==> config.mk <==
export PLATFORM = asap7
export DESIGN_NAME = seg_ctrl_param
export DESIGN_NICKNAME = d
export VERILOG_FILES = /design/src/rtl/seg_ctrl_param.sv
export SDC_FILE = /design/constraint.sdc
export NUM_CORES = 1
export LEC_CHECK = 0
export ABC_AREA = 1
export ABC_CLOCK_PERIOD_IN_PS = 668
export BUFFER_PORTS_ARGS = -buffer_cell BUFx2_ASAP7_75t_R
export CAP_MARGIN = 5
export CORE_MARGIN = 0.5
export CORE_UTILIZATION = 50
export CORNER = BC
export DETAILED_ROUTE_END_ITERATION = 6
export MAX_ROUTING_LAYER = M5
export PLACE_DENSITY = 0.73
export SLEW_MARGIN = 20
export SYNTH_ARGS = -nofsm -noshare
export SYNTH_HDL_FRONTEND = slang
export SYNTH_SLANG_ARGS = --single-unit
==> constraint.sdc <==
# times in ps, capacitances in fF
create_clock -name clk -period 668 [get_ports clk]
set_input_delay 200.4 -clock clk [delete_from_list [all_inputs] [get_ports clk]]
set_output_delay 200.4 -clock clk [all_outputs]
set_load 0.5 [all_outputs]
==> src/rtl/seg_ctrl_param.sv <==
// Segmentation controller: one descriptor (F, C-, C+, K-, K+) becomes a
// sequence of code blocks. The first block carries F filler bits. Every
// block then reads its payload from a show-ahead data FIFO. A per-block CRC
// is appended when the descriptor yields more than one block.
module seg_ctrl_param #(
  parameter int K_W     = 16,
  parameter int C_W     = 8,
  parameter int CRC_LEN = 24
) (
  input  logic           clk,
  input  logic           reset,
  input  logic           empty_size_fifo,
  input  logic           empty_data_fifo,
  input  logic [K_W-1:0] desc_f,
  input  logic [C_W-1:0] desc_cm,
  input  logic [C_W-1:0] desc_cp,
  input  logic [K_W-1:0] desc_km,
  input  logic [K_W-1:0] desc_kp,
  output logic           read_size_fifo,
  output logic           read_data_fifo,
  output logic           mux_fill,
  output logic           mux_crc,
  output logic           init_crc,
  output logic           ena_crc,
  output logic           nshift_crc,
  output logic           start,
  output logic           filling,
  output logic           stop,
  output logic           crc,
  output logic           block_size,
  output logic           busy,
  output logic           stall,
  output logic           desc_err
);

  typedef enum logic [2:0] {
    IDLE       = 3'd0,
    READ_REQ   = 3'd1,
    READ_DESC  = 3'd2,
    LOAD_BLK   = 3'd3,
    FILLING    = 3'd4,
    READ_DATA  = 3'd5,
    OUT_CRC    = 3'd6,
    NEXT_BLOCK = 3'd7
  } state_t;

  localparam int               CNT_W    = (CRC_LEN > 1) ? $clog2(CRC_LEN) : 1;
  localparam logic [CNT_W-1:0] CRC_LAST = CNT_W'(CRC_LEN - 1);
  localparam logic [CNT_W-1:0] CNT_ONE  = CNT_W'(1);
  localparam logic [K_W-1:0]   CRC_K    = K_W'(CRC_LEN);
  localparam logic [K_W-1:0]   K_ONE    = K_W'(1);
  localparam logic [C_W-1:0]   C_ONE    = C_W'(1);
  localparam logic [C_W:0]     SUM_ONE  = (C_W + 1)'(1);

  state_t           state_q, state_d;
  logic [K_W-1:0]   km_q, km_d;
  logic [K_W-1:0]   kp_q, kp_d;
  logic [C_W-1:0]   cm_rem_q, cm_rem_d;
  logic [C_W-1:0]   cp_rem_q, cp_rem_d;
  logic [K_W-1:0]   fill_rem_q, fill_rem_d;
  logic [K_W-1:0]   data_cnt_q, data_cnt_d;
  logic [CNT_W-1:0] crc_cnt_q, crc_cnt_d;
  logic             crc_req_q, crc_req_d;

  // Descriptor validation terms, evaluated on the live FIFO outputs.
  // They are one bit wider so F + CRC_LEN cannot wrap.
  logic [C_W:0]   desc_sum;
  logic           desc_crc;
  logic [K_W:0]   desc_thresh;
  logic           desc_bad;
  logic [K_W-1:0] k_sel;
  logic [K_W-1:0] crc_term;

  // Descriptor sanity check and per-block size selection.
  always_comb begin
    desc_sum    = {1'b0, desc_cm} + {1'b0, desc_cp};
    desc_crc    = (desc_sum > SUM_ONE);
    desc_thresh = {1'b0, desc_f} + (desc_crc ? {1'b0, CRC_K} : '0);
    desc_bad    = (desc_sum == '0)
               || ((desc_cm != '0) && ({1'b0, desc_km} <= desc_thresh))
               || ((desc_cp != '0) && ({1'b0, desc_kp} <= desc_thresh));
    k_sel       = (cm_rem_q != '0) ? km_q : kp_q;
    crc_term    = crc_req_q ? CRC_K : '0;
  end

  // Next-state, counter updates and all control outputs.
  always_comb begin
    state_d        = state_q;
    km_d           = km_q;
    kp_d           = kp_q;
    cm_rem_d       = cm_rem_q;
    cp_rem_d       = cp_rem_q;
    fill_rem_d     = fill_rem_q;
    data_cnt_d     = data_cnt_q;
    crc_cnt_d      = crc_cnt_q;
    crc_req_d      = crc_req_q;
    read_size_fifo = 1'b0;
    read_data_fifo = 1'b0;
    mux_fill       = 1'b1;
    mux_crc        = 1'b0;
    init_crc       = 1'b0;
    ena_crc        = 1'b0;
    nshift_crc     = 1'b1;
    start          = 1'b0;
    filling        = 1'b0;
    stop           = 1'b0;
    crc            = 1'b0;
    block_size     = 1'b0;
    busy           = (state_q != IDLE);
    stall          = 1'b0;
    desc_err       = 1'b0;
    case (state_q)
      IDLE: begin
        init_crc = 1'b1;
        ena_crc  = 1'b1;
        if (!empty_size_fifo) state_d = READ_REQ;
      end
      READ_REQ: begin
        read_size_fifo = 1'b1;
        state_d        = READ_DESC;
      end
      READ_DESC: begin
        // The FIFO shows the popped descriptor one cycle after the pop.
        km_d       = desc_km;
        kp_d       = desc_kp;
        cm_rem_d   = desc_cm;
        cp_rem_d   = desc_cp;
        fill_rem_d = desc_f;
        crc_req_d  = desc_crc;
        if (desc_bad) begin
          desc_err = 1'b1;
          state_d  = IDLE;
        end else begin
          state_d  = LOAD_BLK;
        end
      end
      LOAD_BLK: begin
        start    = 1'b1;
        init_crc = 1'b1;
        ena_crc  = 1'b1;
        // All K- blocks go out before any K+ block.
        if (cm_rem_q != '0) begin
          cm_rem_d = cm_rem_q - C_ONE;
        end else begin
          cp_rem_d   = cp_rem_q - C_ONE;
          block_size = 1'b1;
        end
        data_cnt_d = k_sel - fill_rem_q - crc_term;
        crc_cnt_d  = '0;
        state_d    = (fill_rem_q != '0) ? FILLING : READ_DATA;
      end
      FILLING: begin
        // Counting fill_rem down to zero also leaves later blocks unfilled.
        mux_fill   = 1'b0;
        filling    = 1'b1;
        fill_rem_d = fill_rem_q - K_ONE;
        if (fill_rem_q == K_ONE) state_d = READ_DATA;
      end
      READ_DATA: begin
        if (empty_data_fifo) begin
          stall = 1'b1;
        end else begin
          read_data_fifo = 1'b1;
          ena_crc        = 1'b1;
          data_cnt_d     = data_cnt_q - K_ONE;
          if (data_cnt_q == K_ONE) state_d = crc_req_q ? OUT_CRC : NEXT_BLOCK;
        end
      end
      OUT_CRC: begin
        mux_crc    = 1'b1;
        crc        = 1'b1;
        nshift_crc = 1'b0;
        ena_crc    = 1'b1;
        crc_cnt_d  = crc_cnt_q + CNT_ONE;
        if (crc_cnt_q == CRC_LAST) state_d = NEXT_BLOCK;
      end
      NEXT_BLOCK: begin
        stop    = 1'b1;
        state_d = ((cm_rem_q == '0) && (cp_rem_q == '0)) ? IDLE : LOAD_BLK;
      end
      default: state_d = IDLE;
    endcase
  end

  // State and datapath registers with synchronous reset.
  always_ff @(posedge clk) begin
    if (reset) begin
      state_q    <= IDLE;
      km_q       <= '0;
      kp_q       <= '0;
      cm_rem_q   <= '0;
      cp_rem_q   <= '0;
      fill_rem_q <= '0;
      data_cnt_q <= '0;
      crc_cnt_q  <= '0;
      crc_req_q  <= 1'b0;
    end else begin
      state_q    <= state_d;
      km_q       <= km_d;
      kp_q       <= kp_d;
      cm_rem_q   <= cm_rem_d;
      cp_rem_q   <= cp_rem_d;
      fill_rem_q <= fill_rem_d;
      data_cnt_q <= data_cnt_d;
      crc_cnt_q  <= crc_cnt_d;
      crc_req_q  <= crc_req_d;
    end
  end

endmodule

==> asap7_excerpts/config.mk <==
# Excerpt of asap7/config.mk
# The design's config.mk overrides what is set with ?=.
export DONT_USE_CELLS          = *x1p*_ASAP7* *xp*_ASAP7*
export DONT_USE_CELLS          += SDF* ICG*
export MIN_ROUTING_LAYER       ?= M2
export MIN_CLK_ROUTING_LAYER   ?= M4
export MAX_ROUTING_LAYER       ?= M7
==> asap7_excerpts/tech.lef <==
# Excerpt of asap7/lef/asap7_tech_1x_201209.lef
LAYER M2
  TYPE ROUTING ;
  DIRECTION HORIZONTAL ;
  WIDTH 0.018 ;
  PITCH 0.045 0.036 ;
END M2
LAYER M3
  TYPE ROUTING ;
  DIRECTION VERTICAL ;
  PITCH 0.036 ;
  WIDTH 0.018 ;
END M3
LAYER M4
  TYPE ROUTING ;
  DIRECTION HORIZONTAL ;
  PITCH 0.048 ;
  WIDTH 0.024 ;
END M4
LAYER M5
  TYPE ROUTING ;
  DIRECTION VERTICAL ;
  PITCH 0.048 ;
  WIDTH 0.024 ;
END M5
LAYER M6
  TYPE ROUTING ;
  DIRECTION HORIZONTAL ;
  PITCH 0.064 ;
  WIDTH 0.032 ;
END M6
LAYER M7
  TYPE ROUTING ;
  DIRECTION VERTICAL ;
  PITCH 0.064 ;
  WIDTH 0.032 ;
  TYPE ROUTING ;
  DIRECTION VERTICAL ;
END M7
# Excerpt of asap7/lef/asap7sc7p5t_28_R_1x_220121a.lef
SITE asap7sc7p5t
  CLASS CORE ;
  SIZE 0.054 BY 0.270 ;
END asap7sc7p5t
==> asap7_excerpts/setRC.tcl <==
# Excerpt of asap7/setRC.tcl
# Resistance in kohm and capacitance in fF, per um of wire. Final timing uses extracted values instead.
set_layer_rc -layer M2 -resistance 4.62311E-02 -capacitance 1.84542E-01
set_layer_rc -layer M3 -resistance 3.63251E-02 -capacitance 1.53955E-01
set_layer_rc -layer M4 -resistance 2.03083E-02 -capacitance 1.89434E-01
set_layer_rc -layer M5 -resistance 1.93005E-02 -capacitance 1.71593E-01
set_layer_rc -layer M6 -resistance 1.18619E-02 -capacitance 1.76146E-01
set_layer_rc -layer M7 -resistance 1.25311E-02 -capacitance 1.47030E-01
set_wire_rc -signal -resistance 3.23151E-02 -capacitance 1.73323E-01
set_wire_rc -clock -resistance 5.13971E-02 -capacitance 1.44549E-01
==> asap7_excerpts/cells.lib <==
/* Excerpt of the cell library that the flow read, with its values unchanged. Cells: for some kinds
   of gate, the type with the most total area after synthesis of run 1. It also covers part of the
   worst setup path after synthesis of run 1. Delay tables are given for some arcs of that path, cut
   to the rows and columns near its slews and loads. Where several tables fit an arc's edges, the
   slowest sets its delay; tables that set no delay on this path are left out. The other tables are
   samples, cut to their first index points. All files have the units and conditions of the first.
   Everything else is left out. */
/* asap7/lib/NLDM/asap7sc7p5t_AO_RVT_FF_nldm_211120.lib.gz */
library (asap7sc7p5t_AO_RVT_FF_nldm_211120) {
  delay_model : table_lookup;
  capacitive_load_unit (1,ff);
  leakage_power_unit : "1pW";
  time_unit : "1ps";
  voltage_unit : "1V";
  nom_temperature : 0;
  nom_voltage : 0.77;
  operating_conditions (PVT_0P77V_0C) {
    process : 1;
    temperature : 0;
    voltage : 0.77;
  }
  cell (AOI21x1_ASAP7_75t_R) {
    area : 0.11664;
    leakage_power () {
      value : 80.7926;
    }
    pin (Y) {
      direction : output;
      function : "(!A1 * !B) + (!A2 * !B)";
    }
    pin (A1) {
      direction : input;
      capacitance : 1.23979;
      rise_capacitance : 1.22328;
      fall_capacitance : 1.23979;
    }
    pin (A2) {
      direction : input;
      capacitance : 1.08977;
      rise_capacitance : 1.08884;
      fall_capacitance : 1.08977;
    }
    pin (B) {
      direction : input;
      capacitance : 1.24162;
      rise_capacitance : 1.24162;
      fall_capacitance : 1.23913;
    }
  }
}
/* asap7/lib/NLDM/asap7sc7p5t_INVBUF_RVT_FF_nldm_220122.lib.gz */
library (asap7sc7p5t_INVBUF_RVT_FF_nldm_211120) {
  lu_table_template (delay_template_7x7_x1) {
    variable_1 : input_net_transition;
    variable_2 : total_output_net_capacitance;
  }
  cell (INVx3_ASAP7_75t_R) {
    area : 0.0729;
    pin (Y) {
      direction : output;
      function : "!A";
      timing () {
        related_pin : "A";
        timing_sense : negative_unate;
        timing_type : combinational;
        cell_fall (delay_template_7x7_x1) {
          index_1 ("10, 20, 40");
          index_2 ("2.88, 5.76");
          values ( \
            "6.47355, 8.99894", \
            "8.23703, 11.5694", \
            "10.3766, 14.8628" \
          );
        }
      }
    }
    pin (A) {
      direction : input;
      capacitance : 1.95945;
      rise_capacitance : 1.95867;
      fall_capacitance : 1.95945;
    }
  }
}
/* asap7/lib/NLDM/asap7sc7p5t_OA_RVT_FF_nldm_211120.lib.gz */
library (asap7sc7p5t_OA_RVT_FF_nldm_211120) {
  lu_table_template (delay_template_7x7_x1) {
    variable_1 : input_net_transition;
    variable_2 : total_output_net_capacitance;
  }
  cell (OA21x2_ASAP7_75t_R) {
    area : 0.10206;
    leakage_power () {
      value : 118.393;
    }
    pin (Y) {
      direction : output;
      function : "(A1 * B) + (A2 * B)";
    }
    pin (A1) {
      direction : input;
      capacitance : 0.618357;
      rise_capacitance : 0.61012;
      fall_capacitance : 0.618357;
    }
    pin (A2) {
      direction : input;
      capacitance : 0.64849;
      rise_capacitance : 0.64849;
      fall_capacitance : 0.648421;
    }
    pin (B) {
      direction : input;
      capacitance : 0.636321;
      rise_capacitance : 0.636321;
      fall_capacitance : 0.629252;
    }
  }
  cell (OAI21x1_ASAP7_75t_R) {
    area : 0.11664;
    pin (Y) {
      direction : output;
      function : "(!A1 * !A2) + (!B)";
      timing () {
        related_pin : "A1";
        timing_sense : negative_unate;
        timing_type : combinational;
        cell_rise (delay_template_7x7_x1) {
          index_1 ("5, 10, 20");
          index_2 ("0.72, 1.44");
          values ( \
            "7.6241, 9.54004", \
            "9.12952, 11.0154", \
            "11.6419, 13.9745" \
          );
        }
      }
    }
    pin (A1) {
      direction : input;
      capacitance : 1.23921;
      rise_capacitance : 1.23921;
      fall_capacitance : 1.22492;
    }
    pin (A2) {
      direction : input;
      capacitance : 1.07892;
      rise_capacitance : 1.07761;
      fall_capacitance : 1.07892;
    }
    pin (B) {
      direction : input;
      capacitance : 1.37889;
      rise_capacitance : 1.37827;
      fall_capacitance : 1.37889;
    }
  }
}
/* asap7/lib/NLDM/asap7sc7p5t_SIMPLE_RVT_FF_nldm_211120.lib.gz */
library (asap7sc7p5t_SIMPLE_RVT_FF_nldm_250407) {
  lu_table_template (delay_template_7x7) {
    variable_1 : input_net_transition;
    variable_2 : total_output_net_capacitance;
  }
  cell (FAx1_ASAP7_75t_R) {
    area : 0.20412;
    pin (CON) {
      direction : output;
      function : "(!A * !B) + (!A * !CI) + (!B * !CI)";
    }
    pin (SN) {
      direction : output;
      function : "(A * B * !CI) + (A * !B * CI) + (!A * B * CI) + (!A * !B * !CI)";
      timing () {
        related_pin : "CON";
        timing_sense : negative_unate;
        timing_type : combinational_fall;
        when : "(A * B * !CI)";
        cell_fall (delay_template_7x7) {
          index_1 ("20, 40");
          index_2 ("0.72, 1.44");
          values ( \
            "10.9948, 13.9784", \
            "13.8285, 17.8343" \
          );
        }
      }
    }
    pin (A) {
      direction : input;
      capacitance : 2.04328;
      rise_capacitance : 2.04328;
      fall_capacitance : 2.0414;
    }
    pin (B) {
      direction : input;
      capacitance : 2.24198;
      rise_capacitance : 2.23871;
      fall_capacitance : 2.24198;
    }
    pin (CI) {
      direction : input;
      capacitance : 1.65129;
      rise_capacitance : 1.64904;
      fall_capacitance : 1.65129;
    }
  }
  cell (NAND2x1_ASAP7_75t_R) {
    area : 0.08748;
    cell_leakage_power : 73.0228;
    leakage_power () {
      value : 73.0228;
    }
    pin (Y) {
      direction : output;
      function : "(!A) + (!B)";
    }
    pin (A) {
      direction : input;
      capacitance : 1.07898;
      rise_capacitance : 1.07898;
      fall_capacitance : 1.04531;
    }
    pin (B) {
      direction : input;
      capacitance : 1.08055;
      rise_capacitance : 1.07894;
      fall_capacitance : 1.08055;
    }
  }
  cell (NAND2x2_ASAP7_75t_R) {
    area : 0.1458;
    pin (Y) {
      direction : output;
      function : "(!A) + (!B)";
      timing () {
        related_pin : "B";
        timing_sense : negative_unate;
        timing_type : combinational;
        cell_rise (delay_template_7x7) {
          index_1 ("10, 20, 40, 80");
          index_2 ("1.44, 2.88, 5.76");
          values ( \
            "7.92297, 10.0419, 14.0515", \
            "10.1703, 12.9648, 17.418", \
            "13.4707, 17.103, 22.9483", \
            "18.4065, 23.1983, 30.8732" \
          );
        }
      }
    }
    pin (A) {
      direction : input;
      capacitance : 2.09909;
      rise_capacitance : 2.09909;
      fall_capacitance : 2.03619;
    }
    pin (B) {
      direction : input;
      capacitance : 2.22176;
      rise_capacitance : 2.21795;
      fall_capacitance : 2.22176;
    }
  }
  cell (NOR2x1_ASAP7_75t_R) {
    area : 0.08748;
    pin (Y) {
      direction : output;
      function : "(!A * !B)";
      timing () {
        related_pin : "B";
        timing_sense : negative_unate;
        timing_type : combinational;
        cell_fall (delay_template_7x7) {
          index_1 ("10, 20");
          index_2 ("0.72, 1.44");
          values ( \
            "7.09374, 9.07232", \
            "8.81029, 11.4265" \
          );
        }
      }
    }
    pin (A) {
      direction : input;
      capacitance : 1.08944;
      rise_capacitance : 1.05275;
      fall_capacitance : 1.08944;
    }
    pin (B) {
      direction : input;
      capacitance : 1.10419;
      rise_capacitance : 1.10419;
      fall_capacitance : 1.10223;
    }
  }
  cell (XOR2x2_ASAP7_75t_R) {
    area : 0.16038;
    pin (Y) {
      direction : output;
      function : "(A * !B) + (!A * B)";
      timing () {
        related_pin : "A";
        timing_sense : non_unate;
        timing_type : combinational;
        cell_rise (delay_template_7x7) {
          index_1 ("10, 20");
          index_2 ("1.44, 2.88");
          values ( \
            "24.9618, 27.5928", \
            "27.5547, 30.1879" \
          );
        }
      }
    }
    pin (A) {
      direction : input;
      capacitance : 0.995826;
      rise_capacitance : 0.918719;
      fall_capacitance : 0.995826;
    }
    pin (B) {
      direction : input;
      capacitance : 1.08174;
      rise_capacitance : 1.08174;
      fall_capacitance : 1.0752;
    }
  }
}
/* asap7/lib/NLDM/asap7sc7p5t_SEQ_RVT_FF_nldm_220123.lib */
library (asap7sc7p5t_SEQ_RVT_FF_nldm_220123) {
  power_lut_template (passive_power_template_7x1) {
    variable_1 : input_transition_time;
  }
  cell (DFFHQNx1_ASAP7_75t_R) {
    area : 0.2916;
    leakage_power () {
      value : 150.698;
    }
    pin (QN) {
      direction : output;
      function : "IQN";
    }
    pin (CLK) {
      direction : input;
      capacitance : 0.52201;
      rise_capacitance : 0.517449;
      fall_capacitance : 0.52201;
      internal_power () {
        when : "(!D * !QN)";
        fall_power (passive_power_template_7x1) {
          index_1 ("5, 10");
          values ( \
            "0.729938, 0.724046" \
          );
        }
      }
    }
    pin (D) {
      direction : input;
      capacitance : 0.62135;
      rise_capacitance : 0.62135;
      fall_capacitance : 0.619256;
    }
    ff (IQN,IQNN) {
      clocked_on : "CLK";
      next_state : "!D";
    }
  }
}
; ---- Word level (Yosys, flattened, before mapping)
; Index checks and enable logic that the tools add are counted.
[op_classes]
add_sub_neg = 9
magnitude_cmp = 3
eq_ne = 17
muxes = 38
reduce_logical = 24
[ops]
columns = op, n
row1 = one-hot mux 16 bit (2 select lines), 2
row2 = <= comparator 16 x 17 -> 1 bit, 2
row3 = "== test 16 x 1 -> 1 bit, second input constant", 2
row4 = two-way mux 16 bit, 2
row5 = one-hot mux 8 bit (2 select lines), 2
row6 = "subtractor 16 x 1 -> 16 bit, second input constant", 2
row7 = one-hot mux 3 bit (8 select lines), 1
row8 = nonzero test 8 bit, 3
row9 = two-way mux 1 bit, 18
row10 = adder 16 x 5 -> 17 bit, 1
row11 = logical NOT 8 bit, 2
row12 = two-way mux 8 bit, 2
row13 = nonzero test 16 bit, 1
row14 = subtractor 16 bit, 1
row15 = subtractor 16 x 5 -> 16 bit, 1
row16 = "subtractor 8 x 1 -> 8 bit, second input constant", 2
row17 = two-way mux 3 bit, 5
row18 = "!= test 2 bit, second input constant", 7
row19 = "== test 3 bit, second input constant", 4
row20 = two-way mux 5 bit, 2
row21 = one-hot mux 5 bit (2 select lines), 1
row22 = adder 8 x 8 -> 9 bit, 1
row23 = "> comparator 9 x 1 -> 1 bit, second input constant", 1
row24 = logical NOT 9 bit, 1
row25 = 15 further kinds, 25
[word_totals]
ff_bits = 89
in_bits = 68
out_inout_bits = 15
word_cells = 100

; ---- Longest topological paths before layout
; Gate-level depths: netlist of run 1.
[logic_depth]
depth_word = 10
ltp_mapped = 22
depth_no_buf = 21

; ---- Worst setup path before layout of run 1
; No wires, ideal clock.
[synth_path]
kind = input to output
startpoint = input port desc_cm[0]
endpoint = output port desc_err
t_arrival_ps = 506.5
required_time_ps = 467.6
setup_slack_ps = -38.9
path_stages = 19
path_buffers = 0
cell_sequence = AND2x2 > INVx3 > FAx1 > OR3x1 > NOR2x1 > NAND3x1 > OAI22x1 > NOR2x2 > NAND2x2 > INVx3 > NAND2x2 > NAND2x2 > XOR2x2 > NOR3x1 > NAND3x1 > NOR2x1 > OAI21x1 > AOI21x1 > AOI21x1
[synth_via]
elab_chain_cells = 10
elab_cells_between_ends = 14
cone_classes = add/sub (2) / order compare (3) / mux (3) / reduce/logical (6)
[synth_lines]
columns = element, line
row1 = start: declaration, 15  ; input logic [C_W-1:0] desc_cm,
row2 = adder 8 x 8 -> 9 bit, 76  ; desc_sum = {1'b0, desc_cm} + {1'b0, desc_cp};
row3 = > comparator 9 x 1 -> 1 bit, 77  ; desc_crc = (desc_sum > SUM_ONE);
row4 = two-way mux 5 bit, 78  ; desc_thresh = {1'b0, desc_f} + (desc_crc ? {1'b0, CRC_K} : '0);
row5 = adder 16 x 5 -> 17 bit, 78
row6 = <= comparator 16 x 17 -> 1 bit, 80  ; || ((desc_cm != '0) && ({1'b0, desc_km} <= desc_thresh))
row7 = logical AND 1 bit, 80
row8 = logical OR 1 bit, 80
row9 = logical OR 1 bit *, 81  ; || ((desc_cp != '0) && ({1'b0, desc_kp} <= desc_thresh));
row10 = two-way mux 1 bit *, 130  ; if (desc_bad) begin
row11 = two-way mux 1 bit *, 112  ; case (state_q)
row12 = end: declaration, 33  ; output logic desc_err
; Mark *: on every way between the ends. The rest lies on a longest branch, timed or not.

; ---- Final worst setup path of run 1
[layout_path]
startpoint = input port desc_cp[0]
endpoint = output port desc_err
[layout_via]
elab_chain_cells = 10
elab_cells_between_ends = 14
cone_classes = add/sub (2) / order compare (3) / mux (3) / reduce/logical (6)
[layout_lines]
columns = element, line
row1 = start: declaration, 16  ; input logic [C_W-1:0] desc_cp,
row2 = adder 8 x 8 -> 9 bit, 76
row3 = > comparator 9 x 1 -> 1 bit, 77
row4 = two-way mux 5 bit, 78
row5 = adder 16 x 5 -> 17 bit, 78
row6 = <= comparator 16 x 17 -> 1 bit, 80
row7 = logical AND 1 bit, 80
row8 = logical OR 1 bit, 80
row9 = logical OR 1 bit *, 81
row10 = two-way mux 1 bit *, 130
row11 = two-way mux 1 bit *, 112
; Marks and branches as above.

; ---- Cells and area after synthesis of run 1, for the excerpt's cell types
[synth_cell_usage]
columns = cell, n, area_um2
row1 = DFFHQNx1, 89, 25.952
row2 = AOI21x1, 78, 9.098
row3 = NAND2x1, 96, 8.398
row4 = OA21x2, 76, 7.757
row5 = NOR2x1, 84, 7.348
row6 = XOR2x2, 39, 6.255
row7 = OAI21x1, 48, 5.599
row8 = FAx1, 5, 1.021
row9 = NAND2x2, 7, 1.021
row10 = INVx3, 2, 0.146
row11 = other types (36), 484, 44.017
row12 = total, 1008, 116.611

; ---- Worst setup path after synthesis of run 1, arc by arc
; No wires, ideal clock.
[synth_launch]
kind = input to output
port_arrival_ps = 200.4
[synth_arcs]
columns = cell, arc, edges, input_transition_ps, load_cap_fF, cell_delay_ps, t_out_ps
row1 = AND2x2, A to Y, rise to rise, 0.0, 2.57, 15.7, 216.1
row2 = INVx3, A to Y, rise to fall, 11.7, 2.88, 6.8, 222.8
row3 = FAx1, CI to CON, fall to rise, 7.8, 1.72, 19.6, 242.5
row4 = FAx1, CON to SN, rise to fall, 36.0, 0.65, 12.9, 255.3
row5 = OR3x1, C to Y, fall to fall, 20.4, 1.09, 23.7, 279.0
row6 = NOR2x1, A to Y, fall to rise, 10.5, 1.42, 10.1, 289.1
row7 = NAND3x1, A to Y, rise to fall, 13.0, 2.30, 10.7, 299.8
row8 = OAI22x1, A1 to Y, fall to rise, 16.1, 8.75, 31.0, 330.8
row9 = NOR2x2, B to Y, rise to fall, 59.1, 7.00, 25.1, 355.9
row10 = NAND2x2, B to Y, fall to rise, 30.4, 4.12, 17.3, 373.2
row11 = INVx3, A to Y, rise to fall, 20.5, 5.73, 11.6, 384.8
row12 = NAND2x2, B to Y, fall to rise, 14.2, 3.31, 11.9, 396.7
row13 = NAND2x2, B to Y, rise to fall, 14.4, 4.85, 11.4, 408.0
row14 = XOR2x2, A to Y, fall to rise, 16.2, 2.59, 28.7, 436.7
row15 = NOR3x1, B to Y, rise to fall, 12.4, 2.50, 15.0, 451.7
row16 = NAND3x1, A to Y, fall to rise, 23.0, 1.10, 13.2, 464.9
row17 = NOR2x1, B to Y, rise to fall, 18.8, 1.22, 10.4, 475.3
row18 = OAI21x1, A1 to Y, fall to rise, 11.9, 1.09, 10.6, 485.9
row19 = AOI21x1, A2 to Y, rise to fall, 13.4, 2.51, 11.3, 497.2
row20 = AOI21x1, A2 to Y, fall to rise, 16.5, 0.50, 9.3, 506.5
[synth_capture]
t_arrival_ps = 506.5
required_time_ps = 467.6
setup_slack_ps = -38.9

==> metrics.md, run 1 <==
| Metric | Value |
|---|---|
| Slew headroom | 0.504 |
| Core area | 230 um2 |
| Die Ht | 16.3 um |
| Cell count after synthesis | 1008 |
| CTS tree | built |
| Slew Limit Fails | 0 |
| Vias per Instance | 7.14 |
| Endpoints failing setup | 1 |
| Hold Crit Class | reg -> reg |
| Residual DRC count | 0 |
| Max stage delay on crit path | 35 ps |
| Post-DP HPWL | 1840 um |
| CP Launch Type | input pin |
| Worst-margin pin slew | 159 ps |
| Status | complete, but fails checks |
| Compound-Gate Fraction of Synth Area | 0.334 |
| Violation count after the first detailed-routing iteration | 237 |
| Unrepaired setup endpoints after global routing | true |
| Final Worst Setup Slack | -58.5 ps |
| Adder-cell share of the synthesized area | 0.0133 |
| WHS Path Cells | 1 |
| WP data required | 468 ps |
| Cell taking the most area after synthesis | DFFHQNx1 |
| All-Layer GR Usage | 0.143 |
| Post-Layout Inst Area | 131 um2 |
| CP Max Fanout | 6 |
| Worst path arrival time | 526 ps |
| # port buffers | 82 |
| Post-synthesis simple-gate area fraction | 0.278 |
| CTS HTree Levels | 3 |
| Cell chain of the critical path | BUFx6f, AND2x4, INVx4, FAx1, OR3x1, NOR2x1, NAND3x1, OAI22x1, BUFx6f, NOR2x2, BUFx6f, AOI21x1, BUFx3, OA21x2, OAI21x1, BUFx3, OAI21x1, AOI21x1, OAI21x1, OAI21x1, AOI21x1, AOI21x1, BUFx3 |
| Nets@finish | 1193 |
| Synth cell types | 46 |
| Share of layout cells above drive strength 1 | 0.346 |
| Largest net degree at the start of global routing | 59 |
| Sink Count | 89 |
| Commonest non-fill, non-tap cells in the layout | 133 x INVx1, 95 x NAND2x1, 89 x DFFHQNx1 |
| Hold-fix buffers, CTS | 0 |
| Worst-Skew Late Latency | 53 ps |
| Register area | 26.0 um2 |
| DR vias | 8827 |
| Syn_nets | 1081 |
| Area Overhead vs Synth | 12.7% |
| Primary FF master, synth | DFFHQNx1 |
| Seq/Total Area, Yosys | 0.223 |
| Layout filler cell count | 1271 |
| CTS Buffer Depth | 2 |
| DIE AREA | 265 um2 |
| XOR/XNOR Fraction of Synth Area | 0.0689 |
| Ant. Diodes | 0 |
| Global-route wire length before repair | 3810 um |
| First-pass DRT Iterations | 4 |
| Synthesized cell area | 117 um2 |
| Cts bufs inserted | 9 |
| Highest clock rate | 1.38 GHz |
| Die width | 16.3 um |
| Largest family of logic cells by synthesized area | compound AO/OA/AOI/OAI gates |
| WS Path Type | in -> out |
| Crit. End Element | primary output |
| Dpl cell area | 127 um2 |
| Yosys reg bits | 89 |
| Root Driver | BUFx4 |
| Async set-or-reset flop fraction in the synthesized netlist | 0 |
| Final Skew | 6.10 ps |
| Most common cell after layout, fill and taps aside | INVx1 |
| Synth top area share | 0.223 |
| YS warnings | 1 |
| Hold Vio Cnt, Final | 0 |
| Failing checks | negative setup slack |
| Antenna-violating nets left | 0 |
| Worst-path clk slew | 24 ps |
| Multi-input logic area | 81.1 um2 |
| Max-Cap Viols | 0 |
| Total gr overflow | 0 |
| Critical-path top delay cell | FAx1 |
| WL/cell | 1.89 um |
| Initial Util | 0.506 |
| Vias in the first global route | 8128 |
| Num rows | 56 |
| GP Congestion | 0.624 |
| WL final | 2340 um |
| Reg2Reg Depth | 21 |
| WHS | 36.9 ps |
| Final period util | 1.09 |
| Synth area leaders | DFFHQNx1 22%, AOI21x1 7.8%, NAND2x1 7.2% |
| Avg Cell Area, Syn | 0.116 um2 |
| # IOs | 83 |
| Minimum clock period | 727 ps |
[final cells by class]
class | count | area share
flip-flops and latches | 89 | 0.197
well taps | 112 | 0.0248
multi-input cells | 737 | 0.617
inverters | 140 | 0.0484
repair buffers | 143 | 0.0882
clock inverters | 5 | 0.0108
clock buffers | 11 | 0.0136
[registers in the layout, summed over array words and instances, names as in the netlist]
name	count
km_q	16
data_cnt_q	16
state_q	3
kp_q	16
fill_rem_q	16
crc_cnt_q	5
crc_req_q	1
cm_rem_q	8
cp_rem_q	8
[path summary, 6_finish.rpt]
path / from / end / slack [ps]
setup / recovery: desc_cp[0] / desc_err / -59
hold / removal: km_q[12] / km_q[12] / 37
setup reg to reg: cm_rem_q[0] / data_cnt_q[14] / 162
hold reg to reg: km_q[12] / km_q[12] / 37
[critical path, delay by kind of cell]
kind	cells	cell delay (ps)
simple gates	5	74
buf+inv	7	97
compound gates	10	111
fa+ha+maj	1	35
[synthesized netlist by cell type (3+ instances only)]
library cell / count
INVx1: 134
NAND2x1: 96
DFFHQNx1: 89
NOR2x1: 84
AO21x1: 81
AOI21x1: 78
OA21x2: 76
OAI21x1: 48
AND3x1: 39
XOR2x2: 39
BUFx2: 36
AND2x2: 35
OA211x2: 31
NAND3x1: 13
AO221x1: 12
XNOR2x2: 10
AND4x1: 9
NOR3x1: 9
NOR2x2: 8
NAND2x2: 7
OR4x1: 7
AOI211x1: 6
AOI221x1: 6
OR5x1: 6
FAx1: 5
OR2x2: 5
AO32x1: 4
MAJx2: 4
AOI22x1: 3
INVx2: 3
OAI22x1: 3
[stage by stage]
step,util,TNS [ps],std cells,setup slack (ps)
after CTS,0.570,-59.1,1235,-59.1
after global routing,0.571,-68.7,1237,-68.7
after detailed placement,0.553,-65.8,1216,-65.8
final,0.571,-58.5,1237,-58.5
after floorplan,-,-38.9,1008,-38.9
after global placement,0.553,-60.3,1216,-60.3
[cells by family (layout without fill, tap and decap cells)]
family                   count (synthesis)  after routing
XOR/XNOR                                50             50
buffers and inverters                  182            299
AO/OA/AOI/OAI                          351            351
adder cells (fa/ha/maj)                  9              9
flip-flops                              89             89
AND/OR/NAND/NOR                        327            327
[timing repair]
action                                  4_1_cts  5_1_grt
setup buffers                                 3        2
pin swaps                                    14       17
endpoints found under the setup margin        1        1
gates resized for setup                      10        1
cloned                                        0        0
[layer usage]
| metal | GRT usage | part of all wire | wire (um) | vias to the layer above |
|---|---|---|---|---|
| M1 | - | - | - | 3623 |
| M2 | 0.278 | 0.43 | 1010 | 4755 |
| M3 | 0.217 | 0.48 | 1130 | 393 |
| M4 | 0.0137 | 0.063 | 148 | 56 |
| M5 | 0.0239 | 0.022 | 51 | 0 |
| M6 | - | 0 | 0 | 0 |
| M7 | - | 0 | 0 | - |
Power of run 1 is left out: the tool's default activity adds up to more than one toggle a clock period on the data nets, which glitch-free logic cannot reach.
==> run 2: changes to the inputs <==
BUFFER_PORTS_ARGS = default   (was -buffer_cell BUFx2_ASAP7_75t_R)
DONT_BUFFER_PORTS = 1   (was default)
PLACE_DENSITY = 0.7   (was 0.73)
==> run 2 against run 1 <==
The flow still finishes with violations (negative setup slack). Via count down 4.6%. Sequential share of layout area up 1.4 points. Utilization down 3.8 points. Final cell count down 8.1%. Die area unchanged. Clock-buffer cell count unchanged. Non-clock buffer count down 100. Register-to-register slack better by 4 ps. Maximum frequency up 3.2%. Final area down 6.6%. Worst hold slack worse by 0.46 ps. Critical path type unchanged.
==> metrics.md, run 2 (synthesis gave the netlist of run 1 again) <==
| Metric | Value |
|---|---|
| Sink Count | 89 |
| Unrepaired setup endpoints after global routing | true |
| Final Skew | 5.62 ps |
| CTS Buffer Depth | 2 |
| Finished Core Util | 0.533 |
| WL/cell | 2.03 um |
| Layout filler cell count | 1250 |
| All-Layer GR Usage | 0.141 |
| WS Path Type | in -> out |
| Core area | 230 um2 |
| GP Congestion | 0.618 |
| Failing checks | negative setup slack |
| Final Worst Setup Slack | -35.7 ps |
| Most common cell after layout, fill and taps aside | INVx1 |
| Endpoints failing setup | 1 |
| Initial Util | 0.506 |
| Antenna-violating nets left | 0 |
| Sum of routed wire segments on M2 | 927 um |
| Vias in the first global route | 7575 |
| Share of layout cells above drive strength 1 | 0.281 |
| CTS tree | built |
| WL final | 2300 um |
| DR vias | 8424 |
| M3 WL post-DR | 1090 um |
| Slew headroom | 0.439 |
| Die width | 16.3 um |
| Nets@finish | 1093 |
| CP Launch Type | input pin |
| M4 wire length | 219 um |
| Final period util | 1.05 |
| Commonest non-fill, non-tap cells in the layout | 134 x INVx1, 95 x NAND2x1, 89 x DFFHQNx1 |
| First-pass DRT Iterations | 4 |
| Crit. End Element | primary output |
| Residual DRC count | 0 |
| Violation count after the first detailed-routing iteration | 204 |
| CP Max Fanout | 7 |
| Num rows | 56 |
| Post-placement cell count | 1115 |
| Worst path arrival time | 503 ps |
| Ant. Diodes | 0 |
| Worst-Skew Late Latency | 52 ps |
| # IOs | 83 |
| Minimum clock period | 704 ps |
| Global-route wire length before repair | 3710 um |
| Max-Cap Viols | 0 |
| Highest clock rate | 1.42 GHz |
| Slew Limit Fails | 0 |
| Dpl cell area | 120 um2 |
| Status | complete, but fails checks |
| Post-DP HPWL | 1800 um |
| DIE AREA | 265 um2 |
| Total gr overflow | 0 |
| Worst-path clk slew | 22 ps |
| Post-Layout Inst Area | 123 um2 |
| CTS HTree Levels | 3 |
| WP data required | 468 ps |
| Vias per Instance | 7.41 |
| Die Ht | 16.3 um |
| Worst-margin pin slew | 179 ps |
| Cts bufs inserted | 9 |
| Hold Vio Cnt, Final | 0 |
| WHS | 36.4 ps |
| Largest net degree at the start of global routing | 59 |
| Cell Count, Final, Fillers Out | 1137 |
| Hold Crit Class | reg -> reg |
| Root Driver | BUFx4 |
| # port buffers | 0 |
| Area Overhead vs Synth | 5.25% |
-- run 2: cell count changes in the layout (fill, tap and decap cells not counted), sizes merged --
cell	previous run	this run
INV	141	143
BUF	154	54
CKINVDC	4	2
-- run 2: path summary, 6_finish.rpt --
| path | cells past startpoint | start | slack, ps | endpoint |
|---|---|---|---|---|
| max reg2reg | 21 | cm_rem_q[0] | 166 | data_cnt_q[14] |
| max | 20 | desc_cm[0] | -36 | desc_err |
| min reg2reg | 1 | km_q[10] | 36 | km_q[10] |
| min | 1 | km_q[10] | 36 | km_q[10] |
-- run 2: cell type report --
| class | count | area [um2] | share of cell area |
|---|---|---|---|
| Sequential cell | 89 | 26.0 | 0.211 |
| Tap cell | 112 | 3.27 | 0.0266 |
| Inverter | 140 | 6.34 | 0.0517 |
| Multi-Input combinational cell | 737 | 81.1 | 0.660 |
| Clock buffer | 11 | 1.27 | 0.0103 |
| Clock inverter | 5 | 0.962 | 0.00784 |
| Timing Repair Buffer | 43 | 3.88 | 0.0316 |
-- run 2: critical path: stages --
cell	delay [ps]
AND2x4	14
INVx4	5
FAx1	36
OR3x1	25
NOR2x1	10
NAND3x1	11
OAI22x1	12
BUFx6f	16
NOR2x2	17
NAND2x1	11
XOR2x2	25
NOR2x1	12
NOR2x1	10
NAND2x1	12
NOR2x2	16
NAND3x1	18
NOR2x1	10
OAI21x1	11
AOI21x1	10
AOI21x1	13
-- run 2: through the flow --
step | setup WS [ps] | setup TNS [ps]
2_1_floorplan | -38.9 | -38.9
3_3_place_gp | -32.8 | -32.8
3_5_place_dp | -38.2 | -38.2
4_1_cts | -36.3 | -36.3
5_1_grt | -44.8 | -44.8
6_report | -35.7 | -35.7
-- run 2: timing repair --
action / 4_1_cts / 5_1_grt
endpoints found under the setup margin: 1 / 1
setup buffers: 4 / 2
pin swaps: 12 / 12
hold buffers: 0 / 0
gates resized for setup: 2 / 2
-- run 2: metal layers --
metal  part of all wire  vias to the layer above  GRT usage
M6                    0                        0          -
M2                 0.40                     4504      0.271
M1                    -                     3423          -
M5                0.029                        0     0.0268
M4                0.095                       67     0.0231
M3                 0.47                      430      0.209
M7                    0                        -          -
Power of run 2 is left out for the same reason.
==> run 3: changes to the inputs <==
CTS_BUF_LIST = BUFx4_ASAP7_75t_R   (was default)
SETUP_SLACK_MARGIN = 10.0   (was default)
==> run 3 against run 2 <==
Worst hold slack better by 0.052 ps. Final cell count did not move. Critical endpoint unchanged. First-iteration DRC count shrank 4.4%. The run still ends with negative setup slack unresolved. Final area down 0.19%.
==> metrics.md, run 3 (synthesis gave the netlist of run 1 again) <==
| Metric | Value |
|---|---|
| Worst-Skew Late Latency | 51 ps |
| Crit. End Element | primary output |
| Vias in the first global route | 7580 |
| M4 wire length | 220 um |
| Status | complete, but fails checks |
| Post-placement cell count | 1115 |
| Worst-margin pin slew | 179 ps |
| Total gr overflow | 0 |
| # port buffers | 0 |
| WP data required | 468 ps |
| First-pass DRT Iterations | 4 |
| Area Overhead vs Synth | 5.05% |
| Worst-path clk slew | 22 ps |
| Final Worst Setup Slack | -35.8 ps |
| Sum of routed wire segments on M2 | 925 um |
| Root Driver | BUFx4 |
| # IOs | 83 |
| Post-DP HPWL | 1800 um |
| Minimum clock period | 704 ps |
| Layout filler cell count | 1253 |
| Commonest non-fill, non-tap cells in the layout | 134 x INVx1, 95 x NAND2x1, 89 x DFFHQNx1 |
| Vias per Instance | 7.37 |
| Max-Cap Viols | 0 |
| Nets@finish | 1093 |
| WL final | 2300 um |
| Unrepaired setup endpoints after global routing | true |
| DR top layer | M5 |
| Initial Util | 0.506 |
| Endpoints failing setup | 1 |
| Core area | 230 um2 |
| CTS tree | built |
| Die Ht | 16.3 um |
| Failing checks | negative setup slack |
| Final Skew | 5.57 ps |
| Pre-CTS setup slack | -38.2 ps |
| Violation count after the first detailed-routing iteration | 195 |
| All-Layer GR Usage | 0.141 |
| Largest net degree at the start of global routing | 59 |
| Slew headroom | 0.440 |
| M3 WL post-DR | 1090 um |
| Die width | 16.3 um |
| Hold-fix buffers, CTS | 0 |
| Residual DRC count | 0 |
| CTS Buffer Depth | 2 |
| Antenna-violating nets left | 0 |
| Most common cell after layout, fill and taps aside | INVx1 |
| Hold Vio Cnt, Final | 0 |
| Slew Limit Fails | 0 |
| Ant. Diodes | 0 |
| DIE AREA | 265 um2 |
| WL/cell | 2.02 um |
| WHS | 36.5 ps |
| Setup TNS | -35.8 ps |
| DR vias | 8376 |
| Sink Count | 89 |
| Num rows | 56 |
| Share of layout cells above drive strength 1 | 0.281 |
| GP Congestion | 0.618 |
| Cts bufs inserted | 9 |
| CP Max Fanout | 7 |
| Worst path arrival time | 503 ps |
| Highest clock rate | 1.42 GHz |
| Global-route wire length before repair | 3710 um |
| CTS HTree Levels | 3 |
| Cell Count, Final, Fillers Out | 1137 |
| CP Launch Type | input pin |
| WS Path Type | in -> out |
| Final period util | 1.05 |
| R2R Setup Slk | 166 ps |
| Hold Crit Class | reg -> reg |
==> run 3: final timing paths <==
check | start | end | cells after the start
setup / recovery | desc_cm[0] | desc_err | 20
hold / removal | km_q[10] | km_q[10] | 1
setup reg to reg | cm_rem_q[0] | data_cnt_q[14] | 21
hold reg to reg | km_q[10] | km_q[10] | 1
==> run 3: worst max-delay path, cell delays in order <==
cell and delay, ps:
AND2x4 14, INVx4 5, FAx1 36, OR3x1 25
NOR2x1 10, NAND3x1 11, OAI22x1 12, BUFx6f 17
NOR2x2 16, NAND2x1 11, XOR2x2 25, NOR2x1 12
NOR2x1 10, NAND2x1 12, NOR2x2 16, NAND3x1 18
NOR2x1 10, OAI21x1 11, AOI21x1 10, AOI21x1 14
==> run 3: per-layer routing <==
layer  vias to the layer above  track usage
M1                        3423            -
M2                        4487        0.270
M3                         396        0.208
M4                          70       0.0231
M5                           0       0.0259
M6                           0            -
M7                           -            -
==> run 3: cell type report <==
cell class,instances,area [um2],share of cell area
tap,112,3.27,0.0267
multi-input combinational,737,81.1,0.662
clock buffer,9,0.919,0.00750
sequential,89,26.0,0.212
clock inverter,7,1.08,0.00881
inverter,140,6.34,0.0518
timing repair buffer,43,3.88,0.0317
==> run 3: metrics by stage <==
stage	area, um2	util
detailed placement	120	0.520
global route	123	0.532
finish	123	0.532
floorplan	117	-
global placement	120	0.520
CTS	122	0.531
==> run 3: repair_timing <==
item	CTS	global route
setup endpoints to repair	1	1
pin swaps	12	12
setup buffers	4	2
endpoints found under the hold margin	0	0
gates resized for setup	2	2
Power of run 3 is left out for the same reason.
